<file path="config.mk">
export PLATFORM = asap7
export DESIGN_NAME = ang_spi_master
export DESIGN_NICKNAME = d
export VERILOG_FILES = /design/src/rtl/ang_spi_master.sv
export SDC_FILE = /design/constraint.sdc
export NUM_CORES = 1
export LEC_CHECK = 0
export ABC_AREA = 1
export BUFFER_PORTS_ARGS = -buffer_cell BUFx2_ASAP7_75t_R
export CORE_ASPECT_RATIO = 1.25
export CORE_MARGIN = 1.5
export CORE_UTILIZATION = 56
export CORNER = BC
export DETAILED_ROUTE_END_ITERATION = 6
export GPL_ROUTABILITY_DRIVEN = 0
export PLACE_DENSITY = 0.79
export SYNTH_ARGS = -nofsm -noshare
export SYNTH_HDL_FRONTEND = slang
export SYNTH_SLANG_ARGS = --single-unit
</file>
<file path="constraint.sdc">
# times in ps, capacitances in fF
create_clock -name clk64_i -period 210 [get_ports clk64_i]
set_clock_uncertainty 20 [all_clocks]
set_input_delay 21 -clock clk64_i [delete_from_list [all_inputs] [get_ports clk64_i]]
set_output_delay 21 -clock clk64_i [all_outputs]
set_load 10 [all_outputs]
</file>
<file path="src/rtl/ang_spi_master.sv">
// ang_spi_master: single-beat register slave that runs 1..16 bit SPI
// transfers to the external angle ADC. Control fields are copied at the
// start of a transfer so the bus can reprogram CTRL while a transfer runs.
//
//   state   | meaning
//   --------+-----------------------------------------------------------
//   S_IDLE  | no transfer; csn follows ASS/SS, sclk low
//   S_SETUP | csn asserted, first MOSI bit presented, one half-period
//   S_SHIFT | sclk toggles at the end of each half-period, 2*LEN edges
//   S_HOLD  | sclk low for one half-period before csn is released
module ang_spi_master #(
  parameter logic [1:0] OFFSET_SPI_CTRL   = 2'b00,
  parameter logic [1:0] OFFSET_SPI_DATA   = 2'b01,
  parameter logic [1:0] OFFSET_SPI_STATUS = 2'b10
) (
  input  logic        clk64_i,
  input  logic        rstn_i,
  input  logic        wb_cyc_i,
  input  logic        wb_stb_i,
  input  logic        wb_we_i,
  input  logic [1:0]  wb_adr_i,
  input  logic [15:0] wb_dat_i,
  output logic [15:0] wb_dat_o,
  output logic        wb_ack_o,
  output logic        wb_irq_o,
  output logic        spi_sclk_o,
  output logic        spi_csn_o,
  output logic        spi_mosi_o,
  input  logic        spi_miso_i
);

  typedef enum logic [1:0] {S_IDLE, S_SETUP, S_SHIFT, S_HOLD} state_t;

  state_t      state, state_nxt;
  logic [15:0] ctrl;
  logic [15:0] rx_data;
  logic        irq_flag, ovr, ack;
  logic [15:0] dat_q;

  // per-transfer copies of the CTRL fields
  logic        sh_lsb, sh_ass, sh_tx_neg, sh_rx_neg;
  logic [3:0]  sh_div;
  logic [4:0]  sh_len;

  logic [3:0]  hp_cnt;
  logic [5:0]  edges_left;
  logic [15:0] tx_sr, rx_sr;
  logic        sclk;

  logic        acc, wr_ctrl, wr_data, rd_data, rd_status;
  logic        busy, start, hp_end, last_edge, done;
  logic        rising, first_edge, rx_evt, tx_evt, ass_eff;
  logic [4:0]  len_cfg;

  // The ack cycle is blind to a new strobe, so a held strobe is one access.
  assign acc       = wb_cyc_i & wb_stb_i & ~ack;
  assign wr_ctrl   = acc &  wb_we_i & (wb_adr_i == OFFSET_SPI_CTRL);
  assign wr_data   = acc &  wb_we_i & (wb_adr_i == OFFSET_SPI_DATA);
  assign rd_data   = acc & ~wb_we_i & (wb_adr_i == OFFSET_SPI_DATA);
  assign rd_status = acc & ~wb_we_i & (wb_adr_i == OFFSET_SPI_STATUS);

  assign busy       = (state != S_IDLE);
  assign start      = wr_data & ~busy;
  assign hp_end     = (hp_cnt == 4'd0);
  assign last_edge  = (edges_left == 6'd1);
  assign done       = (state == S_HOLD) & hp_end;
  assign len_cfg    = (ctrl[3:0] == 4'd0) ? 5'd16 : {1'b0, ctrl[3:0]};

  // Odd edges rise. With TX on the rising edge the first rising edge is
  // skipped so the bit presented in SETUP is held until it has been sampled.
  assign rising     = ~sclk;
  assign first_edge = (edges_left == {sh_len, 1'b0});
  assign rx_evt     = rising ^ sh_rx_neg;
  assign tx_evt     = sh_tx_neg ? ~rising : (rising & ~first_edge);

  assign ass_eff    = busy ? sh_ass : ctrl[12];
  assign spi_csn_o  = ass_eff ? ~busy : ~ctrl[9];
  assign spi_sclk_o = sclk;
  assign spi_mosi_o = busy & (sh_lsb ? tx_sr[0] : tx_sr[15]);
  assign wb_ack_o   = ack;
  assign wb_dat_o   = dat_q;
  assign wb_irq_o   = irq_flag & ctrl[14];

  // state register
  always_ff @(posedge clk64_i or negedge rstn_i) begin
    if (!rstn_i) state <= S_IDLE;
    else         state <= state_nxt;
  end

  // next-state logic
  always_comb begin
    state_nxt = state;
    case (state)
      S_IDLE:  if (start) state_nxt = S_SETUP;
      S_SETUP: if (hp_end) state_nxt = S_SHIFT;
      S_SHIFT: if (hp_end && last_edge) state_nxt = S_HOLD;
      S_HOLD:  if (hp_end) state_nxt = S_IDLE;
      default: state_nxt = S_IDLE;
    endcase
  end

  // bus side: ack, read mux, CTRL register, irq and overrun flags
  always_ff @(posedge clk64_i or negedge rstn_i) begin
    if (!rstn_i) begin
      ack      <= 1'b0;
      dat_q    <= '0;
      ctrl     <= '0;
      irq_flag <= 1'b0;
      ovr      <= 1'b0;
    end else begin
      ack   <= acc;
      dat_q <= '0;
      if (acc && !wb_we_i) begin
        if (wb_adr_i == OFFSET_SPI_CTRL)        dat_q <= ctrl;
        else if (wb_adr_i == OFFSET_SPI_DATA)   dat_q <= rx_data;
        else if (wb_adr_i == OFFSET_SPI_STATUS) dat_q <= {13'd0, ovr, irq_flag, busy};
      end
      if (wr_ctrl) ctrl <= wb_dat_i & 16'h7EFF;
      if (done)                                        irq_flag <= 1'b1;
      else if (rd_data || (wr_ctrl && !wb_dat_i[14]))  irq_flag <= 1'b0;
      if (wr_data && busy) ovr <= 1'b1;
      else if (rd_status)  ovr <= 1'b0;
    end
  end

  // serial datapath: shadow load, half-period timer, sclk and shift registers
  always_ff @(posedge clk64_i or negedge rstn_i) begin
    if (!rstn_i) begin
      sh_lsb     <= 1'b0;
      sh_ass     <= 1'b0;
      sh_tx_neg  <= 1'b0;
      sh_rx_neg  <= 1'b0;
      sh_div     <= '0;
      sh_len     <= '0;
      hp_cnt     <= '0;
      edges_left <= '0;
      tx_sr      <= '0;
      rx_sr      <= '0;
      sclk       <= 1'b0;
      rx_data    <= '0;
    end else if (start) begin
      sh_lsb     <= ctrl[13];
      sh_ass     <= ctrl[12];
      sh_tx_neg  <= ctrl[11];
      sh_rx_neg  <= ctrl[10];
      sh_div     <= ctrl[7:4];
      sh_len     <= len_cfg;
      hp_cnt     <= ctrl[7:4];
      edges_left <= {len_cfg, 1'b0};
      tx_sr      <= ctrl[13] ? wb_dat_i : (wb_dat_i << (5'd16 - len_cfg));
      rx_sr      <= '0;
      sclk       <= 1'b0;
    end else if (busy) begin
      hp_cnt <= hp_end ? sh_div : hp_cnt - 4'd1;
      if (state == S_SHIFT && hp_end) begin
        sclk       <= ~sclk;
        edges_left <= edges_left - 6'd1;
        if (rx_evt) rx_sr <= sh_lsb ? {spi_miso_i, rx_sr[15:1]} : {rx_sr[14:0], spi_miso_i};
        if (tx_evt) tx_sr <= sh_lsb ? (tx_sr >> 1) : (tx_sr << 1);
      end
      if (done) rx_data <= sh_lsb ? (rx_sr >> (5'd16 - sh_len)) : rx_sr;
    end
  end

endmodule

</file>
==> reports/metrics.cfg, run 1 <==
[finish]
area.sequential_um2 = 40.6
num_antenna_cells = 0
fillers = 933
drive_above_1_share = 0.361
layout-area-overhead-vs-synth_pct = 32.6
fin_nets = 1306
multi_input_area_um2 = 72.1

[timing]
finalWorstSetupSlack_ps = -22.8
min_period_ps = 233
finalHoldViolCount = 0
finalSetupViolCount = 54
slew-limit-headroom = 0.214
maximum_clock_frequency_mhz = 4290
drv_slew = 0
rsz0062_at_grt = true
max_slew.worst_pin.slew_ps = 252
final_min_period_over_clock_period = 1.11

[synth]
ys_top_cells_by_count = 141 x NOR2x1, 113 x INVx1, 113 x NAND2x1
syn_inst = 933
syn_area_per_cell_um2 = 0.126
ys_ff_latch = 107
yosysMostFrequentCell = NOR2x1
netlist_top_cells_area = DFFASRHQNx1 35%, NOR2x1 10%, OAI21x1 9.4%
async_reset_ff_frac = 1.00
synth-seq-area-share = 0.345
synth_top_area_share = 0.345
synth.cell_area_um2 = 118
synth_warnings = 1
synth_largest_area_cell = DFFASRHQNx1
synth.distinct_cells = 38
synth_top_flop_cell = DFFASRHQNx1

[floorplan]
die_w_um = 16.0
core-area_um2 = 206
fp.dieArea_um2 = 306
die_h_um = 19.2
floorplan.io_pins = 45
start_util = 0.572
num_rows = 59

[power]
power.switching_fraction = 0.422
total_power_mw = 1.99
p_leak_nw = 105
p_per_area_nw_per_um2 = 12800
p_switching_mw = 0.840
p_comb_frac = 0.470
clockPowerShare = 0.242
ir_drop_uv = 5350
seq_power_share = 0.288
power_report.internal_total_mw = 1.15

[clock_network]
clk_latency_ps = 53
clockBufferDepth = 2
clockRootBuffer = BUFx4
clkSlewWorstSetupHoldPaths_ps = 26
cts_buffer_count = 9
level_count_of_the_clock_h_tree = 3
clock_sinks = 107
tritoncts = done

[global_routing]
grt_pass1_vias = 8709
maximum_number_of_pins_on_one_net_before_global_route_repair = 64
globalRoute.totalOverflow = 0
grt_pass1_wl_mm = 4.50
grtUsageTotal = 0.114

[routing]
post_drt_wl_per_cell_um = 2.06
detail_route.iter0.violations = 227
routed_via_density = 6.80
detailedRoute.firstPassIterationCount = 4
drt_drc_violations_left = 0
postRouteWirelength_mm = 2.90
antenna_nets_post_route = 0
vias = 9549

[critical_path]
timing.critical_path.cells = AND2x6 -> INVx4 -> BUFx6f -> OA21x2 -> OA21x2 -> BUFx6f
endpoint_kind = output port
crit_type = reg -> out
cpLargestDelayFamily = flip-flops
cp_data_required_time_ps = 169
critPathMaxFanout = 4
worst_ep_arrival_time_ps = 192
timing.critical_path.from_type = flip-flop
critical_path_buf_inv_count = 3
crit_path_max_incr_delay_ps = 49
critPathSlowestCell = DFFASRHQNx1

[run_status]
outcome = finished with violations
violations = negative setup slack

[place]
port_buffers = 44
hpwl_mm = 2.11
placement.setup.worst_slack_ps = -15.0

[worst_hold_path]
hold_class = in -> reg

[flow_run]
reported_max_cap_violation_count = 0

-- layout make-up --
type / instances / share of cell area
multi-input cells: 658 / 0.463
flip-flops and latches: 107 / 0.260
repair buffers: 281 / 0.174
inverters: 117 / 0.0350
tie cells: 107 / 0.0300
well taps: 118 / 0.0221
clock buffers: 12 / 0.00963
clock inverters: 4 / 0.00561
repair inverters: 1 / 0.000561
-- power groups by stage --
stage	logic [mW]	registers (mW)	clock network [mW]
after detailed placement	0.767	0.588	0
after floorplan	0.573	0.585	0
final	0.936	0.573	0.482
after global placement	0.762	0.587	0
after global routing	0.968	0.574	0.500
after CTS	0.909	0.572	0.479
-- cells in the final DEF (no fill, tap or decap), types with 8 or more instances in the layout --
| cell type | netlist | layout |
|---|---|---|
| TIEHIx1 | 1 | 107 |
| AND2x2 | 24 | 22 |
| AO32x1 | 13 | 13 |
| DFFASRHQNx1 | 107 | 107 |
| AND3x1 | 31 | 30 |
| AO21x1 | 97 | 95 |
| OA21x2 | 14 | 14 |
| BUFx4 | 0 | 9 |
| NOR2x2 | 6 | 43 |
| NAND2x1 | 113 | 86 |
| OAI21x1 | 95 | 95 |
| BUFx6f | 3 | 60 |
| NOR2x1 | 141 | 104 |
| BUFx2 | 37 | 106 |
| INVx1 | 113 | 105 |
| AOI21x1 | 52 | 52 |
| NAND2x2 | 15 | 43 |
| AOI22x1 | 9 | 9 |
| BUFx3 | 10 | 109 |
| XOR2x2 | 8 | 8 |
-- cell families after synthesis --
group / count (synthesis) / synth area share
AOI/OAI and AO/OA: 292 / 0.270
buffers and inverters: 168 / 0.0805
other: 1 / 0.000372
xor gates and xnor gates: 15 / 0.0205
DFF: 107 / 0.345
and+or+nand+nor: 350 / 0.284
-- path summary, 6_finish.rpt --
kind | startpoint | end | slack [ps] | cells after the start
worst min-delay path | wb_dat_i[4] | tx_sr[4] | 2 | 7
min in group asynchronous | rstn_i | hp_cnt[2] | 3 | 5
worst max register to register | sh_len[0] | rx_data[8] | -22 | 10
worst min register to register | sh_div[2] | sh_div[2] | 18 | 1
worst max-delay path | state[0] | spi_mosi_o | -23 | 6
max in group asynchronous | rstn_i | rx_sr[4] | 67 | 6
-- sequential cells by signal, summed over array words and instances, names as in the netlist, 5 cells and up --
signal	flops
rx_sr	16
tx_sr	16
edges_left	6
wb_dat_o	16
ctrl	14
rx_data	16
sh_len	5
-- worst register-to-register path: cells and delay by family (launching register included) --
kind | cells | stage delay, ps
AOI/OAI and AO/OA | 2 | 24
xor gates and xnor gates | 1 | 28
buffers and inverters | 4 | 69
DFF | 1 | 45
and+or+nand+nor | 3 | 32
-- stage by stage --
stage | TNS [ps] | instances | hold WS [ps] | area [um2] | utilization
finish | -653 | 1405 | 1.74 | 156 | 0.758
detailed placement | -404 | 1272 | 18.1 | 138 | 0.673
global placement | -309 | 1272 | 17.5 | 138 | 0.673
CTS | -511 | 1391 | 0.275 | 153 | 0.745
floorplan | -672 | 1039 | -15.9 | 124 | -
global route | -956 | 1405 | 0.912 | 156 | 0.758
-- repair_timing --
| action | in CTS | in global routing |
|---|---|---|
| setup buffers | 35 | 12 |
| gates resized for setup | 84 | 33 |
| gates cloned | 5 | 2 |
| endpoints found under the setup margin | 62 | 64 |
| hold buffers | 63 | 2 |
| pin swaps | 90 | 55 |
| hold endpoints to repair | 155 | 2 |
-- routing by layer --
layer  GRT usage  vias to the layer above  share of wire  wire (um)
M1             -                     3611              -          -
M2         0.260                     5217           0.32        940
M3         0.253                      671           0.55       1590
M4        0.0183                       50           0.11        321
M5        0.0190                        0          0.018         51
M6             0                        0              0          0
M7             0                        -              0          0
Power figures use the tool's default switching activity.
==> run 2, diff against run 1 <==
- ABC_AREA: 1 -> not set
- SETUP_SLACK_MARGIN: not set -> 30.0
==> reports/metrics.cfg, run 2 <==
[synth]
synth_top_area_share = 0.382
ys_ff_latch = 107
synth_top_flop_cell = DFFASRHQNx1
synth_adder_area_share = 0
netlist_top_cells_area = DFFASRHQNx1 38%, OA211x2 9.3%, AO21x1 8.1%
async_reset_ff_frac = 1.00
synth.distinct_cells = 35
synth-seq-area-share = 0.382
synth-simple-area-share = 0.204
syn_area_per_cell_um2 = 0.132
synth.cell_area_um2 = 106
synth_largest_area_cell = DFFASRHQNx1
ys_top_cells_by_count = 107 x DFFASRHQNx1, 99 x AO21x1, 85 x OA211x2
main_combinational_cell_family_by_area_after_synthesis = compound AO/OA/AOI/OAI gates
synthXorXnorAreaFrac = 0.0272
synth_warnings = 1
yosysMostFrequentCell = DFFASRHQNx1
syn_inst = 804
synth_compound_area_frac = 0.311

[finish]
fin_nets = 1189
layout.cells.most_common_list = 126 x BUFx3, 107 x DFFASRHQNx1, 107 x TIEHIx1
final_area_um2 = 146
layout-area-overhead-vs-synth_pct = 37.2
fillers = 735
drive_above_1_share = 0.494
layout_commonest_cell = BUFx3
num_antenna_cells = 0

[timing]
hold-worst-slack_ps = -0.988
maximum_clock_frequency_mhz = 4130
min_period_ps = 242
finalSetupViolCount = 87
rsz0062_at_grt = true
slew-limit-headroom = 0.726
max_slew.worst_pin.slew_ps = 87.8
finalHoldViolCount = 1
timing.setup.tns_ps = -1664
final_min_period_over_clock_period = 1.15
finalWorstSetupSlack_ps = -32.2
drv_slew = 0

[power]
ir_drop_uv = 10800
total_power_mw = 5.55
p_leak_nw = 91.2
p_per_area_nw_per_um2 = 38100

[place]
port_buffers = 44
dpl-instance-area_um2 = 126
hpwl_mm = 1.95

[global_routing]
grt_pass1_wl_mm = 4.56
grt_pass1_vias = 8581
grtUsageTotal = 0.127
globalRoute.totalOverflow = 0
maximum_number_of_pins_on_one_net_before_global_route_repair = 30

[clock_network]
clockRootBuffer = BUFx4
level_count_of_the_clock_h_tree = 3
tritoncts = done
clock_sinks = 107
clkSlewWorstSetupHoldPaths_ps = 31
clk_latency_ps = 55
clockBufferDepth = 2
cts_buffer_count = 9

[routing]
postRouteWirelength_mm = 3.25
drt_drc_violations_left = 0
vias = 10000
post_drt_wl_per_cell_um = 2.54
detail_route.iter0.violations = 389
antenna_nets_post_route = 0
detailedRoute.firstPassIterationCount = 4
routed_via_density = 7.83

[critical_path]
timing.critical_path.from_type = flip-flop
crit_type = reg -> reg
endpoint_kind = flip-flop
cp_data_required_time_ps = 240
critPathMaxFanout = 8
worst_ep_arrival_time_ps = 272

[floorplan]
num_rows = 56
die_w_um = 15.3
floorplan.io_pins = 45
core-area_um2 = 185
fp.dieArea_um2 = 282
start_util = 0.574
die_h_um = 18.4

[run_status]
violations = negative hold slack, negative setup slack
outcome = finished with violations

[worst_hold_path]
hold_class = in -> async

[flow_run]
reported_max_cap_violation_count = 0

-- run 2: cell count changes in the layout (fill, tap and decap cells not counted), sizes merged, moves of 31 or more --
cell / change
AOI21: -33
INV: -48
NOR2: -112
OA211: +85
OA21: +33
OR3: +42
OR2: +31
OAI21: -75
NAND2: -89
-- run 2: cells by family after synthesis --
family | Yosys count
AOI/OAI and AO/OA | 306
other | 1
buffers and inverters | 132
and+or+nand+nor | 240
DFF | 107
xor gates and xnor gates | 18
-- run 2: through the flow --
step	utilization	instances	setup WS [ps]	hold WS, ps
final	0.787	1282	-32.2	-0.988
after global routing	0.787	1282	-35.3	-0.608
after CTS	0.764	1256	-26.9	0.00963
after detailed placement	0.682	1134	-23.7	18.6
after global placement	0.682	1134	-21.5	18.4
after floorplan	-	910	-44.1	-15.9
-- run 2: where the power goes --
group / leakage [nW] / switching [mW] / internal [mW] / total, mW
Clock: 1.45 / 0.324 / 0.144 / 0.468
Sequential: 12.0 / 0.280 / 1.05 / 1.33
Combinational: 77.7 / 1.71 / 2.05 / 3.75
-- run 2: cell type report --
type | count | area (um2) | area share
Inverter | 70 | 3.22 | 0.0221
Clock inverter | 7 | 1.92 | 0.0132
Tap cell | 112 | 3.27 | 0.0224
Multi-Input combinational cell | 567 | 61.1 | 0.419
Tie cell | 107 | 4.68 | 0.0321
Timing Repair Buffer | 303 | 30.3 | 0.207
Clock buffer | 9 | 0.919 | 0.00630
Sequential cell | 107 | 40.6 | 0.278
-- run 2: repair_timing --
action	in CTS	in global routing
gates cloned	14	3
hold buffers	59	2
gates resized for setup	95	46
endpoints found under the setup margin	94	101
hold endpoints to repair	76	14
setup buffers	33	21
pin swaps	29	67
-- run 2: path summary, 6_finish.rpt --
kind                             startpoint           end  slack, ps  cells past startpoint
worst max-delay path               wb_ack_o      tx_sr[3]        -32                      7
worst min-delay path                 rstn_i       ctrl[6]         -1                      5
worst max register to register     wb_ack_o      tx_sr[3]        -32                      7
worst min register to register   rx_data[3]   wb_dat_o[3]         18                      1
max in group asynchronous            rstn_i  wb_dat_o[13]        128                      5
min in group clk64_i            wb_dat_i[9]       ctrl[9]        0.6                      5
-- run 2: per-layer routing --
layer  GRT usage  vias up  wire, um  part of all wire
M7       0.00219        -         5            0.0015
M6             0        2         0                 0
M5        0.0356        2       174             0.053
M4        0.0214      160       382              0.12
M3         0.293     1000      1810              0.56
M2         0.259     5399       879              0.27
M1             -     3477         -                 -
-- run 2: worst max-delay path, stage by stage, from the launching register on --
cell and delay, ps:
DFFASRHQNx1 52, NAND3x1 21, OR5x1 38, BUFx3 19
BUFx6f 16, OA211x2 27, OR4x1 27, OA21x2 13
==> run 3, diff against run 2 <==
- CORE_UTILIZATION: 56 -> 60
- PLACE_DENSITY: 0.79 -> 0.81
- clock period: 210 -> 280 ps (I/O delays scaled with it)
==> reports/metrics.cfg, run 3 (synthesis results as in run 2) <==
[run_status]
outcome = completed

[clock_network]
clockBufferDepth = 2
clkSlewWorstSetupHoldPaths_ps = 26
clk_latency_ps = 53
cts_buffer_count = 9
tritoncts = done
clockRootBuffer = BUFx4
clock_sinks = 107
level_count_of_the_clock_h_tree = 3

[critical_path]
cpLargestDelayFamily = buffers and inverters
cp_common_cell = BUFx6f
crit_type = reg -> out
cp_data_required_time_ps = 232
timing.critical_path.cells = BUFx3 -> AND2x2 -> BUFx6f -> AO21x1 -> OA21x2 -> BUFx6f
critical_path_buf_inv_count = 3
critPathMaxFanout = 12
crit_path_max_incr_delay_ps = 47
timing.critical_path.from_type = flip-flop
endpoint_kind = output port
worst_ep_arrival_time_ps = 205
critPathSlowestCell = DFFASRHQNx1

[global_routing]
globalRoute.totalOverflow = 0
grt_pass1_wl_mm = 3.89
maximum_number_of_pins_on_one_net_before_global_route_repair = 62
grt_pass1_vias = 7794
grtUsageTotal = 0.111

[finish]
num_antenna_cells = 0
drive_above_1_share = 0.393
fin_nets = 1041
layout.cells.most_common_list = 107 x DFFASRHQNx1, 107 x TIEHIx1, 100 x BUFx2
fillers = 860
layout-area-overhead-vs-synth_pct = 18.1

[timing]
drv_slew = 0
min_period_ps = 253
slew-limit-headroom = 0.673
finalHoldViolCount = 0
rsz0062_at_grt = true
final_min_period_over_clock_period = 0.903
maximum_clock_frequency_mhz = 3950
timing.setup.tns_ps = 0
finalSetupViolCount = 0
max_slew.worst_pin.slew_ps = 105

[power]
p_leak_nw = 66.9
ir_drop_uv = 6690
total_power_mw = 3.55
p_per_area_nw_per_um2 = 28200

[place]
hpwl_mm = 1.81
port_buffers = 44

[floorplan]
core-area_um2 = 173
floorplan.io_pins = 45
start_util = 0.614
num_rows = 54
fp.dieArea_um2 = 267
die_w_um = 14.9
die_h_um = 17.9

[routing]
detailedRoute.firstPassIterationCount = 4
antenna_nets_post_route = 0
drt_drc_violations_left = 0
detail_route.iter0.violations = 236
routed_via_density = 7.71
post_drt_wl_per_cell_um = 2.25
vias = 8712
postRouteWirelength_mm = 2.54

[flow_run]
reported_max_cap_violation_count = 0

[worst_hold_path]
hold_class = in -> reg

==> run 3: cell types whose count changed in the layout (fill, tap and decap cells not counted), moves of 14 or more <==
cell / before / now
BUFx3: 126 / 43
BUFx6f: 66 / 9
AND2x2: 16 / 30
AND2x4: 15 / 1
==> run 3: where the power goes <==
part | leakage [nW] | total (mW) | internal [mW] | switching [mW]
logic | 53.5 | 2.17 | 1.13 | 1.04
registers | 12.0 | 1.04 | 0.789 | 0.250
clock network | 1.43 | 0.340 | 0.106 | 0.234
==> run 3: routing by layer <==
layer / routed length (um) / GRT usage / up-vias
M1: - / - / 3177
M2: 772 / 0.225 / 4737
M3: 1460 / 0.263 / 730
M4: 247 / 0.0175 / 68
M5: 66 / 0.0281 / 0
M6: 0 / 0 / 0
M7: 0 / 0 / -
==> run 3: final timing paths <==
check,startpoint,endpoint,slack [ps],cells after the start
max,state[0],spi_csn_o,27,6
min,wb_dat_i[7],tx_sr[7],3,4
max reg2reg,state[1],tx_sr[11],33,8
min reg2reg,sh_div[2],sh_div[2],20,1
max in group asynchronous,rstn_i,hp_cnt[0],197,5
min in group asynchronous,rstn_i,rx_sr[14],5,5
==> run 3: worst reg2reg max path, delay by kind of cell, from the launching register on <==
kind | cells | stage delay (ps)
flops | 1 | 47
buf+inv | 3 | 52
compound gates | 3 | 65
simple gates | 2 | 49
==> run 3: area by class of cell <==
| type | count | area (um2) | share of cell area |
|---|---|---|---|
| inverters | 70 | 3.11 | 0.0247 |
| multi-input cells | 565 | 58.3 | 0.464 |
| clock buffers | 9 | 0.919 | 0.00731 |
| well taps | 108 | 3.15 | 0.0251 |
| clock inverters | 7 | 1.85 | 0.0147 |
| flip-flops and latches | 107 | 40.6 | 0.323 |
| repair buffers | 157 | 13.0 | 0.104 |
| tie cells | 107 | 4.68 | 0.0373 |
==> run 3: timing repair <==
item / in CTS / in global routing
endpoints found under the hold margin: 101 / 0
resized for setup: 10 / 20
pin swaps: 3 / 4
gates cloned: 0 / 2
setup buffers: 11 / 11
hold buffers: 58 / 0
endpoints found under the setup margin: 24 / 38
==> run 3: per-stage QoR <==
| stage | utilization | cells | instance area, um2 | hold slack (ps) | setup slack, ps |
|---|---|---|---|---|---|
| 2_1_floorplan | - | 910 | 111 | -8.90 | 25.8 |
| 3_3_place_gp | 0.666 | 1032 | 115 | 12.6 | 25.4 |
| 3_5_place_dp | 0.666 | 1032 | 115 | 12.7 | 20.6 |
| 4_1_cts | 0.714 | 1117 | 124 | 1.31 | 18.9 |
| 5_1_grt | 0.725 | 1130 | 126 | 2.12 | 21.6 |
| 6_report | 0.725 | 1130 | 126 | 2.92 | 27.1 |
